### src/rtl/dma_stream_framer.sv
// rtl/dma_stream_framer.sv - block framer and FWFT buffer between the output DMA and the chiplet link
//
// Buffers the DMA's free-running sample stream (no backpressure) in a
// first-word-fall-through FIFO and re-emits it on a ready/valid link.
// Each sample is tagged with m_last when it closes a BLOCK_SIZE block.
// Dropped samples raise the sticky overflow flag; an in_done pulse that
// arrives mid-block raises the sticky short_block flag and resyncs framing.
//
// Optional feature: define DMA_FRAMER_PARITY_EN to add m_parity (XOR of the
// sample bits, captured at write time and presented with the head entry).
//
// Ports:
//   clk, reset_n            clock, asynchronous active-low reset
//   in_data, in_valid       DMA sample stream (cannot be stalled)
//   in_done                 one-cycle end-of-block pulse from the DMA
//   m_data, m_last, m_valid FIFO head, block-end tag, non-empty
//   m_ready                 consumer accepts head on m_valid && m_ready
//   clr_flags               clears overflow and short_block
//   overflow, short_block   sticky error flags
//   fifo_level              current FIFO occupancy
//   m_parity                head parity (DMA_FRAMER_PARITY_EN only)

module dma_stream_framer #(
    parameter int DATA_WIDTH = 12,
    parameter int BLOCK_SIZE = 256,
    parameter int FIFO_DEPTH = 16
) (
    input  logic                          clk,
    input  logic                          reset_n,
    input  logic [DATA_WIDTH-1:0]         in_data,
    input  logic                          in_valid,
    input  logic                          in_done,
    output logic [DATA_WIDTH-1:0]         m_data,
    output logic                          m_last,
    output logic                          m_valid,
    input  logic                          m_ready,
    input  logic                          clr_flags,
    output logic                          overflow,
    output logic                          short_block,
`ifdef DMA_FRAMER_PARITY_EN
    output logic                          m_parity,
`endif
    output logic [$clog2(FIFO_DEPTH):0]   fifo_level
);

    localparam int AW = $clog2(FIFO_DEPTH);
    localparam int CW = $clog2(BLOCK_SIZE);
`ifdef DMA_FRAMER_PARITY_EN
    localparam int EW = DATA_WIDTH + 2;
`else
    localparam int EW = DATA_WIDTH + 1;
`endif
    localparam logic [CW-1:0] CNT_MAX  = CW'(BLOCK_SIZE - 1);
    localparam logic [AW:0]   LVL_FULL = (AW + 1)'(FIFO_DEPTH);

    // Entry layout: {[parity,] data, last}
    logic [EW-1:0]   mem [FIFO_DEPTH];
    logic [AW-1:0]   wr_ptr;
    logic [AW-1:0]   rd_ptr;
    logic [AW:0]     level;
    logic [CW-1:0]   cnt;
    logic [CW-1:0]   cnt_inc;
    logic [EW-1:0]   wr_entry;
    logic [EW-1:0]   head;
    logic            full;
    logic            rd_en;
    logic            wr_en;
    logic            is_last;
    logic            ovf_set;
    logic            short_set;

    assign m_valid = (level != '0);
    assign full    = (level == LVL_FULL);
    assign rd_en   = m_valid && m_ready;
    // A full FIFO still accepts a write when the head leaves in the same cycle.
    assign wr_en   = in_valid && (!full || rd_en);
    assign is_last = (cnt == CNT_MAX);

    // Counter advances on every in_valid, dropped or not, so framing survives overflow.
    always_comb begin
        cnt_inc = cnt;
        if (in_valid) begin
            cnt_inc = is_last ? '0 : cnt + CW'(1);
        end
    end

    // in_done is judged against the post-increment count: a pulse on the
    // closing sample of a block is a clean end, anything else is short.
    assign ovf_set   = in_valid && !wr_en;
    assign short_set = in_done && (cnt_inc != '0);

`ifdef DMA_FRAMER_PARITY_EN
    assign wr_entry = {^in_data, in_data, is_last};
`else
    assign wr_entry = {in_data, is_last};
`endif

    // Storage is not reset; the head is masked to zero while empty instead.
    assign head   = m_valid ? mem[rd_ptr] : '0;
    assign m_last = head[0];
    assign m_data = head[DATA_WIDTH:1];
`ifdef DMA_FRAMER_PARITY_EN
    assign m_parity = head[EW-1];
`endif

    assign fifo_level = level;

    always_ff @(posedge clk) begin
        if (wr_en) begin
            mem[wr_ptr] <= wr_entry;
        end
    end

    always_ff @(posedge clk or negedge reset_n) begin
        if (!reset_n) begin
            wr_ptr      <= '0;
            rd_ptr      <= '0;
            level       <= '0;
            cnt         <= '0;
            overflow    <= 1'b0;
            short_block <= 1'b0;
        end else begin
            if (wr_en) begin
                wr_ptr <= wr_ptr + AW'(1);
            end
            if (rd_en) begin
                rd_ptr <= rd_ptr + AW'(1);
            end
            case ({wr_en, rd_en})
                2'b10:   level <= level + (AW + 1)'(1);
                2'b01:   level <= level - (AW + 1)'(1);
                default: level <= level;
            endcase
            cnt         <= short_set ? '0 : cnt_inc;
            // Set beats clear when both happen in the same cycle.
            overflow    <= ovf_set   | (overflow    & ~clr_flags);
            short_block <= short_set | (short_block & ~clr_flags);
        end
    end

endmodule

### config.mk
export PLATFORM = asap7
export DESIGN_NAME = dma_stream_framer
export DESIGN_NICKNAME = d
export VERILOG_FILES = /design/src/rtl/dma_stream_framer.sv
export SDC_FILE = /design/constraint.sdc
export NUM_CORES = 1
export LEC_CHECK = 0
export CAP_MARGIN = 20
export CORE_MARGIN = 0.5
export CORE_UTILIZATION = 55
export CORNER = TC
export CTS_BUF_LIST = BUFx16f_ASAP7_75t_R
export CTS_CLUSTER_SIZE = 10
export DETAILED_ROUTE_END_ITERATION = 16
export DONT_BUFFER_PORTS = 1
export GPL_TIMING_DRIVEN = 0
export PLACE_DENSITY = 0.71
export SYNTH_ARGS = -nofsm -noshare
export SYNTH_HDL_FRONTEND = slang
export SYNTH_SLANG_ARGS = --single-unit
export TNS_END_PERCENT = 5
### constraint.sdc
# times in ps, capacitances in fF
create_clock -name clk -period 478 [get_ports clk]
set_clock_uncertainty 15 [all_clocks]
set_input_delay 71.7 -clock clk [delete_from_list [all_inputs] [get_ports clk]]
set_output_delay 71.7 -clock clk [all_outputs]
set_load 0.5 [all_outputs]
==> results.md, run 1 <==
- Share of cells above drive strength 1: 28.46%
- Max_cap viols: 0
- Core Rows: 62
- Storage cell area: 69.37 um2
- Tcrit/Tclk final: 95.88%
- H-tree levels: 1
- Gr usage total: 14.79%
- Initial Util: 55.95%
- Placed cells: 1371
- Period minus WS final: 458.3 ps
- Yosys cell types: 37
- RR Startpoint: fifo_level[3]
- DP Wirelength: 2.730 mm
- Int Pwr: 2.244 mW
- Setup TNS: 0 ps
- Syn Area/Cell: 0.1292 um2
- CP Capture Type: output pin
- Post-synth ARST share: 9.957%
- CTS Hold Bufs: 19
- Hold Crit Depth: 2
- Global-route wire length before repair: 5.722 mm
- Post-synth top flop: DFFHQNx1
- Pin count of the biggest net entering global routing: 24
- Crit path max fanout: 10
- Overall power: 3.378 mW
- Hold Fails Final Rpt: 0
- Final setup fails: 0
- Leakage: 141.7 nW
- Fin cells: 1431
- Final Max Slew Viols: 0
- Vias in the first global route: 9544
- Comb power frac: 42.5%
- Worst-path clk slew: 11 ps
- Reg-to-reg slack, setup: 95 ps
- Fillers: 1511
- Sequential share of the synthesized area: 43.82%
- Drt pass-1 iters: 4
- Antenna Nets Post-Route: 0
- Chip height: 17.97 um
- Worst EP arrival: 372 ps
- GP Congestion: 0.6342
- Crit path launch type: register
- Worst-margin pin slew: 126.7 ps
- PD cells: 19400 nW/um2
- Clock buffer count from CTS: 27
- Worst hold start: in_data[6]
- Drt initial violations: 309
- Seq cells post-synth: 231
- # clock sinks: 231
- Area Overhead vs Synth: 9.974%
- Net Sw Frac: 33.57%
- Root Driver: BUFx16f
- Post-Syn Instances: 1225
- Sequential group share of total power: 38.8%
- R2R depth: 8
- Status: complete, no violations
- Crit Reg-Reg Endpoint: fifo_level[3]
- Skew-Pair Late Insertion Delay: 76 ps
- RSZ-0062 raised after global routing: false
- Finished Core Util: 61.53%
- Antenna Cells: 0
- Final worst slack: 19.67 ps
- Slew margin rel.: 60.42%
- Io pins: 39
- Via count: 11370
- Clock Power Share: 18.6%
- Final wirelength: 4.026 mm
- Fmax: 2.182 GHz
- Mapped Area: 158.3 um2
- Grt ovf: 0
- Number of setup buffers added after CTS: 0
- Core ar.: 282.9 um2
- TritonCTS clock tree: done
- Wire per inst: 2.813 um
- Worst Hold Class: in2reg
- Die area: 322.7 um2
- Max VDD drop: 5.954 mV
- Multi-input gate area: 74.78 um2
- Final net count: 1321
- Post-cts resize count: 0
- Hold Path End: mem[15][7]
- Synth warn: 1
- Psw: 1.134 mW
- Drt via density: 7.947
- DRC Markers: 0
- Clock Path Buffers: 3
- CP required: 391 ps
- Die width: 17.97 um
- Place WS: 96.84 ps
- WS Path Type: reg2out
- PortBufs: 0
synthesized netlist by cell type, types with 2 or more instances:
master | n | area [um2]
XOR2x2 | 2 | 0.3208
NAND2x2 | 4 | 0.5832
BUFx3 | 21 | 1.837
OA211x2 | 104 | 12.13
NOR2x1 | 155 | 13.56
OR2x2 | 4 | 0.3499
AND4x1 | 9 | 0.9185
INVx1 | 126 | 5.511
FAx1 | 2 | 0.4082
XNOR2x2 | 11 | 1.764
BUFx4f | 2 | 0.2333
AND2x4 | 5 | 0.7290
AO21x1 | 170 | 14.87
DFFASRHQNx1 | 23 | 8.719
AOI21x1 | 2 | 0.2333
BUFx2 | 78 | 5.686
NAND2x1 | 132 | 11.55
OAI21x1 | 16 | 1.866
AND3x1 | 50 | 4.374
DFFHQNx1 | 208 | 60.65
OA33x2 | 26 | 3.791
AND2x2 | 7 | 0.6124
BUFx6f | 4 | 0.5832
OA21x2 | 30 | 3.062
OR4x1 | 3 | 0.3062
AO21x2 | 17 | 1.735
AOI211x1 | 2 | 0.3499
OR3x1 | 3 | 0.2624
logic make-up (layout without fill, tap and decap cells):
family / after synthesis / count (layout) / synth area share, %
compound gates: 370 / 370 / 24.34
xor+xnor: 13 / 13 / 1.317
fa+ha+maj: 2 / 2 / 0.2579
buf+inv: 232 / 292 / 8.915
flops: 231 / 231 / 43.82
other cells: 1 / 23 / 0.02763
simple gates: 376 / 376 / 21.32
critical path: stages (launching register included):
cell         delay [ps]
DFFASRHQNx1          52
BUFx2                23
BUFx2                41
BUFx2                52
NAND2x1              13
OA211x2              41
OA33x2               46
AND3x1               21
area by class of cell:
type	instances	area share [%]
inverter	126	3.166
timing repair buffer	25	1.047
sequential	231	39.85
clock inverter	8	0.4187
buffer	106	4.941
multi-input combinational	761	42.95
clock buffer	27	4.974
tie	23	0.5778
tap	124	2.077
layout by cell type, fill, tap and decap left out, drive strengths merged, types with 26 or more instances in the layout:
master    n
AND3     50
AO21    187
BUF     158
DFFHQN  208
INV     133
NAND2   136
NOR2    155
OA21     30
OA211   104
OA33     26
state kept, by name, indices dropped and copies added, names as in the netlist:
register,flops
short_block,1
overflow,1
fifo_level,5
mem,208
cnt,8
rd_ptr,4
wr_ptr,4
power by group through the flow:
stage          registers, mW  clock network [mW]  logic [mW]
2_1_floorplan           1.30                   0        1.22
3_3_place_gp            1.32                   0        1.40
3_5_place_dp            1.32                   0        1.41
4_1_cts                 1.31               0.629        1.42
5_1_grt                 1.33               0.650        1.49
6_report                1.31               0.629        1.44
layer usage:
layer | up-vias | global-route usage [%] | routed length (um) | share of wire (%)
M4 | 90 | 4.059 | 585 | 15
M7 | - | 0 | 7 | 0.17
M6 | 2 | 0 | 0 | 0
M2 | 6202 | 37.21 | 1473 | 37
M5 | 2 | 2.771 | 103 | 2.6
M3 | 861 | 28.49 | 1855 | 46
M1 | 4215 | - | - | -
per-stage QoR:
stage	hold slack (ps)	area, um2
finish	2.672	174.1
global route	0.2842	174.1
CTS	0.4827	173.7
detailed placement	35.90	162.9
global placement	35.89	162.9
floorplan	35.07	159.3
how the worst max path moves through the flow:
stage | startpoint | to
after floorplan | fifo_level[3] | fifo_level[3]
after global placement | fifo_level[3] | fifo_level[3]
after detailed placement | fifo_level[3] | fifo_level[3]
after CTS | rd_ptr[0] | m_data[8]
after global routing | rd_ptr[0] | m_data[8]
final | rd_ptr[0] | m_data[2]
Power figures use the tool's default switching activity.
==> run 2, diff against run 1 <==
--- a/config.mk
+++ b/config.mk
@@ -6,6 +6,7 @@
 export NUM_CORES = 1
 export LEC_CHECK = 0
 export CAP_MARGIN = 20
+export CORE_ASPECT_RATIO = 1.2
 export CORE_MARGIN = 0.5
 export CORE_UTILIZATION = 55
 export CORNER = TC
==> run 2 against run 1 <==
Effect of this change:
- count of clock-buffer cells in the layout stayed put
- clock power hardly changed
- combinational power hardly changed
- sequential power hardly changed
- utilization is 0.19 points lower
- global-route usage is 0.45 points higher
- register-to-register slack worse by 7 ps
- critical path depth is 2 lower
- die area hardly changed
==> results.md, run 2 (synthesis results as in run 1) <==
- Max_cap viols: 0
- Io pins: 39
- Hold Crit Depth: 2
- Die area: 322.9 um2
- Slew margin rel.: 58.05%
- Final Max Slew Viols: 0
- Core Rows: 68
- Placed Area: 163.2 um2
- Chip height: 19.58 um
- Area Overhead vs Synth: 9.872%
- Minimum hold slack: 1.784 ps
- R2R depth: 8
- Root Driver: BUFx16f
- Setup TNS: 0 ps
- Reg with most FFs: mem
- Fmax: 2.216 GHz
- Gr usage total: 15.24%
- Reg-to-reg slack, setup: 88 ps
- Drt via density: 7.896
- Crit path max fanout: 10
- Worst path max stage delay: 84 ps
- M2 Use GR: 33.99%
- Final net count: 1316
- Worst hold start: in_data[11]
- Finished Core Util: 61.34%
- Worst-path clk slew: 12 ps
- Initial Util: 55.83%
- Share of cells above drive strength 1: 28.13%
- Crit Reg-Reg Endpoint: fifo_level[3]
- Worst Hold Class: in2reg
- Antenna Nets Post-Route: 0
- Core ar.: 283.6 um2
- DRC Markers: 0
- Routing usage on M4: 3.981%
- Crit path buf inv count: 2
- Via count: 11350
- Worst EP arrival: 364 ps
- Clock buffer count from CTS: 27
- Place WS: 87.22 ps
- Critical Path Slowest Stage Cell: DFFASRHQNx1
- Hold Fails Final Rpt: 0
- Crit path launch type: register
- RR Startpoint: fifo_level[3]
- Final worst slack: 26.81 ps
- Hold Path End: mem[15][12]
- Clock Path Buffers: 3
- Design Area, Final: 173.9 um2
- GP Congestion: 0.6576
- Leakage: 141.2 nW
- Pin count of the biggest net entering global routing: 24
- CP required: 391 ps
- DP Wirelength: 2.825 mm
- Vias in the first global route: 9938
- Fin cells: 1437
- Antenna Cells: 0
- Max VDD drop: 6.227 mV
- Placed cells: 1383
- Final setup fails: 0
- # clock sinks: 231
- PortBufs: 0
- PD cells: 19480 nW/um2
- Final wirelength: 4.122 mm
- Skew-Pair Late Insertion Delay: 74 ps
- TritonCTS clock tree: done
- Tcrit/Tclk final: 94.39%
- Worst-margin pin slew: 134.2 ps
- Period minus WS final: 451.2 ps
- Global-route wire length before repair: 5.872 mm
- Storage cell area: 69.37 um2
- Flip-flop count of the largest register after layout: 208
- Die width: 16.49 um
- RSZ-0062 raised after global routing: false
- Drt pass-1 iters: 6
- Grt ovf: 0
- Wire per inst: 2.868 um
- Commonest cells after routing, fill and taps aside: DFFHQNx1, AO21x1, NOR2x1
- CP Capture Type: output pin
- Crit-path cells: INVx1 -> BUFx2 -> OA211x2 -> OA33x2 -> AND3x1
- Fillers: 1519
- Multi-input gate area: 74.78 um2
- Family with the most delay on the worst path: compound AO/OA/AOI/OAI gates
- Commonest non-fill, non-tap cell in the layout: DFFHQNx1
- WS Path Type: reg2out
- GRT busiest layer: M2
- Routing usage on M3: 31.97%
- Overall power: 3.389 mW
- H-tree levels: 1
- Drt initial violations: 263
- Status: complete, no violations
## run 2: cell types whose count changed in the layout (fill, tap and decap cells not counted)
| cell | previous run | this run |
|---|---|---|
| INVx8 | 1 | 0 |
| BUFx2 | 103 | 98 |
## run 2: worst max-delay path by stage
stage	depth (start not counted)	from	end	slack, ps
final	5	rd_ptr[2]	m_data[5]	27
after floorplan	8	fifo_level[3]	fifo_level[3]	119
after detailed placement	8	fifo_level[3]	fifo_level[3]	87
after global placement	8	fifo_level[3]	fifo_level[3]	90
after global routing	5	rd_ptr[2]	m_data[6]	19
after CTS	5	rd_ptr[2]	m_data[6]	30
## run 2: layout make-up
| class | instances | share of cell area [%] |
|---|---|---|
| repair buffers | 20 | 0.8382 |
| clock buffers | 27 | 4.979 |
| clock inverters | 7 | 0.3353 |
| tie cells | 23 | 0.5784 |
| multi-input cells | 761 | 42.99 |
| flip-flops and latches | 231 | 39.88 |
| well taps | 136 | 2.280 |
| plain buffers | 106 | 4.946 |
| inverters | 126 | 3.168 |
## run 2: repair_timing
| item | CTS | global route |
|---|---|---|
| setup buffers | 0 | 0 |
| gates resized for setup | 0 | 0 |
| hold buffers | 19 | 1 |
| hold endpoints to repair | 73 | 1 |
## run 2: layer usage
layer | routed length, um | vias up
M1 | - | 4204
M2 | 1363 | 6194
M3 | 2078 | 815
M4 | 513 | 131
M5 | 167 | 2
M6 | 0 | 0
M7 | 0 | -
## run 2: report_power, final
| group | total [mW] | switching [mW] | internal, mW |
|---|---|---|---|
| Clock | 0.627 | 0.238 | 0.388 |
| Combinational | 1.45 | 0.698 | 0.752 |
| Sequential | 1.31 | 0.210 | 1.10 |
| Total | 3.39 | 1.15 | 2.24 |
==> run 3, diff against run 2 <==
--- a/config.mk
+++ b/config.mk
@@ -15,7 +15,7 @@
 export DETAILED_ROUTE_END_ITERATION = 16
 export DONT_BUFFER_PORTS = 1
 export GPL_TIMING_DRIVEN = 0
-export PLACE_DENSITY = 0.71
+export PLACE_DENSITY = 0.84
 export SYNTH_ARGS = -nofsm -noshare
 export SYNTH_HDL_FRONTEND = slang
 export SYNTH_SLANG_ARGS = --single-unit
==> run 3 against run 2 <==
Effect of this change:
- clock power grew 0.6%
- non-clock buffer count shrank 3
- setup slack lost 0.88 ps
- critical path type unchanged
==> results.md, run 3 (synthesis results as in run 1) <==
- Worst-margin pin slew: 125.7 ps
- Io pins: 39
- Final net count: 1313
- Clock buffer count from CTS: 27
- Minimum hold slack: 8.885 ps
- Final Max Slew Viols: 0
- Max VDD drop: 7.180 mV
- Reg with most FFs: mem
- Die width: 16.49 um
- PortBufs: 0
- Placed cells: 1383
- Number of setup buffers added after CTS: 0
- # clock sinks: 231
- Vias in the first global route: 10220
- Area Overhead vs Synth: 9.827%
- Worst-path clk slew: 12 ps
- Initial Util: 55.83%
- Tcrit/Tclk final: 94.58%
- Setup TNS: 0 ps
- Place WS: 101.7 ps
- Clock Path Buffers: 3
- Overall power: 3.389 mW
- RSZ-0062 raised after global routing: false
- Via count: 11390
- Core ar.: 283.6 um2
- Leakage: 141.2 nW
- Storage cell area: 69.37 um2
- Family with the most delay on the worst path: buffers and inverters
- Drt pass-1 iters: 4
- CP Capture Type: output pin
- Fmax: 2.212 GHz
- CTS Hold Bufs: 17
- TritonCTS clock tree: done
- Wire per inst: 2.740 um
- Multi-input gate area: 74.78 um2
- Crit-path cells: BUFx2 -> BUFx2 -> BUFx2 -> NAND2x1 -> OA211x2 -> OA33x2 -> AND3x1
- Critical Path Slowest Stage Cell: DFFASRHQNx1
- Final setup fails: 0
- Critical path's most frequent cell: BUFx2
- H-tree levels: 1
- Commonest cells after routing, fill and taps aside: DFFHQNx1, AO21x1, NOR2x1
- Crit path max fanout: 10
- Root Driver: BUFx16f
- PD cells: 19490 nW/um2
- WS Path Type: reg2out
- Die area: 322.9 um2
- Max_cap viols: 0
- Drt initial violations: 305
- Slew margin rel.: 60.72%
- Hold Fails Final Rpt: 0
- Status: complete, no violations
- GP Congestion: 0.6744
- Pin count of the biggest net entering global routing: 24
- Gr usage total: 14.60%
- Final wirelength: 3.932 mm
- Antenna Cells: 0
- Fillers: 1388
- Flip-flop count of the largest register after layout: 208
- Core Rows: 68
- Period minus WS final: 452.1 ps
- Share of cells above drive strength 1: 28.02%
- Crit path buf inv count: 3
- Chip height: 19.58 um
- Worst path max stage delay: 53 ps
- Worst EP arrival: 365 ps
- Final worst slack: 25.93 ps
- DP Wirelength: 2.791 mm
- Crit path launch type: register
- Post-cts resize count: 0
- Skew-Pair Late Insertion Delay: 77 ps
- CP required: 391 ps
- Fin cells: 1435
- Global-route wire length before repair: 5.758 mm
- Grt ovf: 0
- Commonest non-fill, non-tap cell in the layout: DFFHQNx1
- Drt via density: 7.938
- DRC Markers: 0
- Antenna Nets Post-Route: 0
- Worst Hold Class: in2async
## run 3: cell count changes in the layout (fill, tap and decap cells not counted)
cell	previous run	this run
INVx8	0	1
BUFx2	98	95
## run 3: where the power goes
group          internal (mW)  switching [mW]
Clock                  0.390           0.241
Sequential              1.10           0.213
Combinational          0.752           0.691
## run 3: cell type report
cell class,instances,share of cell area (%)
plain buffers,106,4.948
tie cells,23,0.5786
clock buffers,27,4.981
clock inverters,8,0.4193
well taps,136,2.281
repair buffers,17,0.7128
flip-flops and latches,231,39.90
multi-input cells,761,43.01
inverters,126,3.170
## run 3: worst paths after layout
path                               start             to  slack [ps]  depth (start not counted)
hold reg to reg               mem[13][1]     mem[13][1]          37                          1
setup reg to reg           fifo_level[3]  fifo_level[3]          97                          8
max in group asynchronous        reset_n      rd_ptr[1]         406                          2
hold / removal                   reset_n         cnt[6]           9                          2
min in group clk               clr_flags    short_block          12                          3
setup / recovery               rd_ptr[0]      m_data[5]          26                          7
## run 3: layer usage
metal | track usage [%] | up-vias | routed length, um
M7 | 0 | - | 0
M6 | 0 | 0 | 0
M5 | 3.889 | 0 | 157
M4 | 3.412 | 112 | 564
M3 | 30.78 | 886 | 2002
M2 | 32.95 | 6194 | 1207
M1 | - | 4199 | -
## run 3: metrics by stage
stage / cell area (um2) / util (%)
global placement: 163.2 / 57.57
global route: 173.9 / 61.32
finish: 173.9 / 61.32
CTS: 173.9 / 61.32
floorplan: 159.3 / -
detailed placement: 163.2 / 57.57
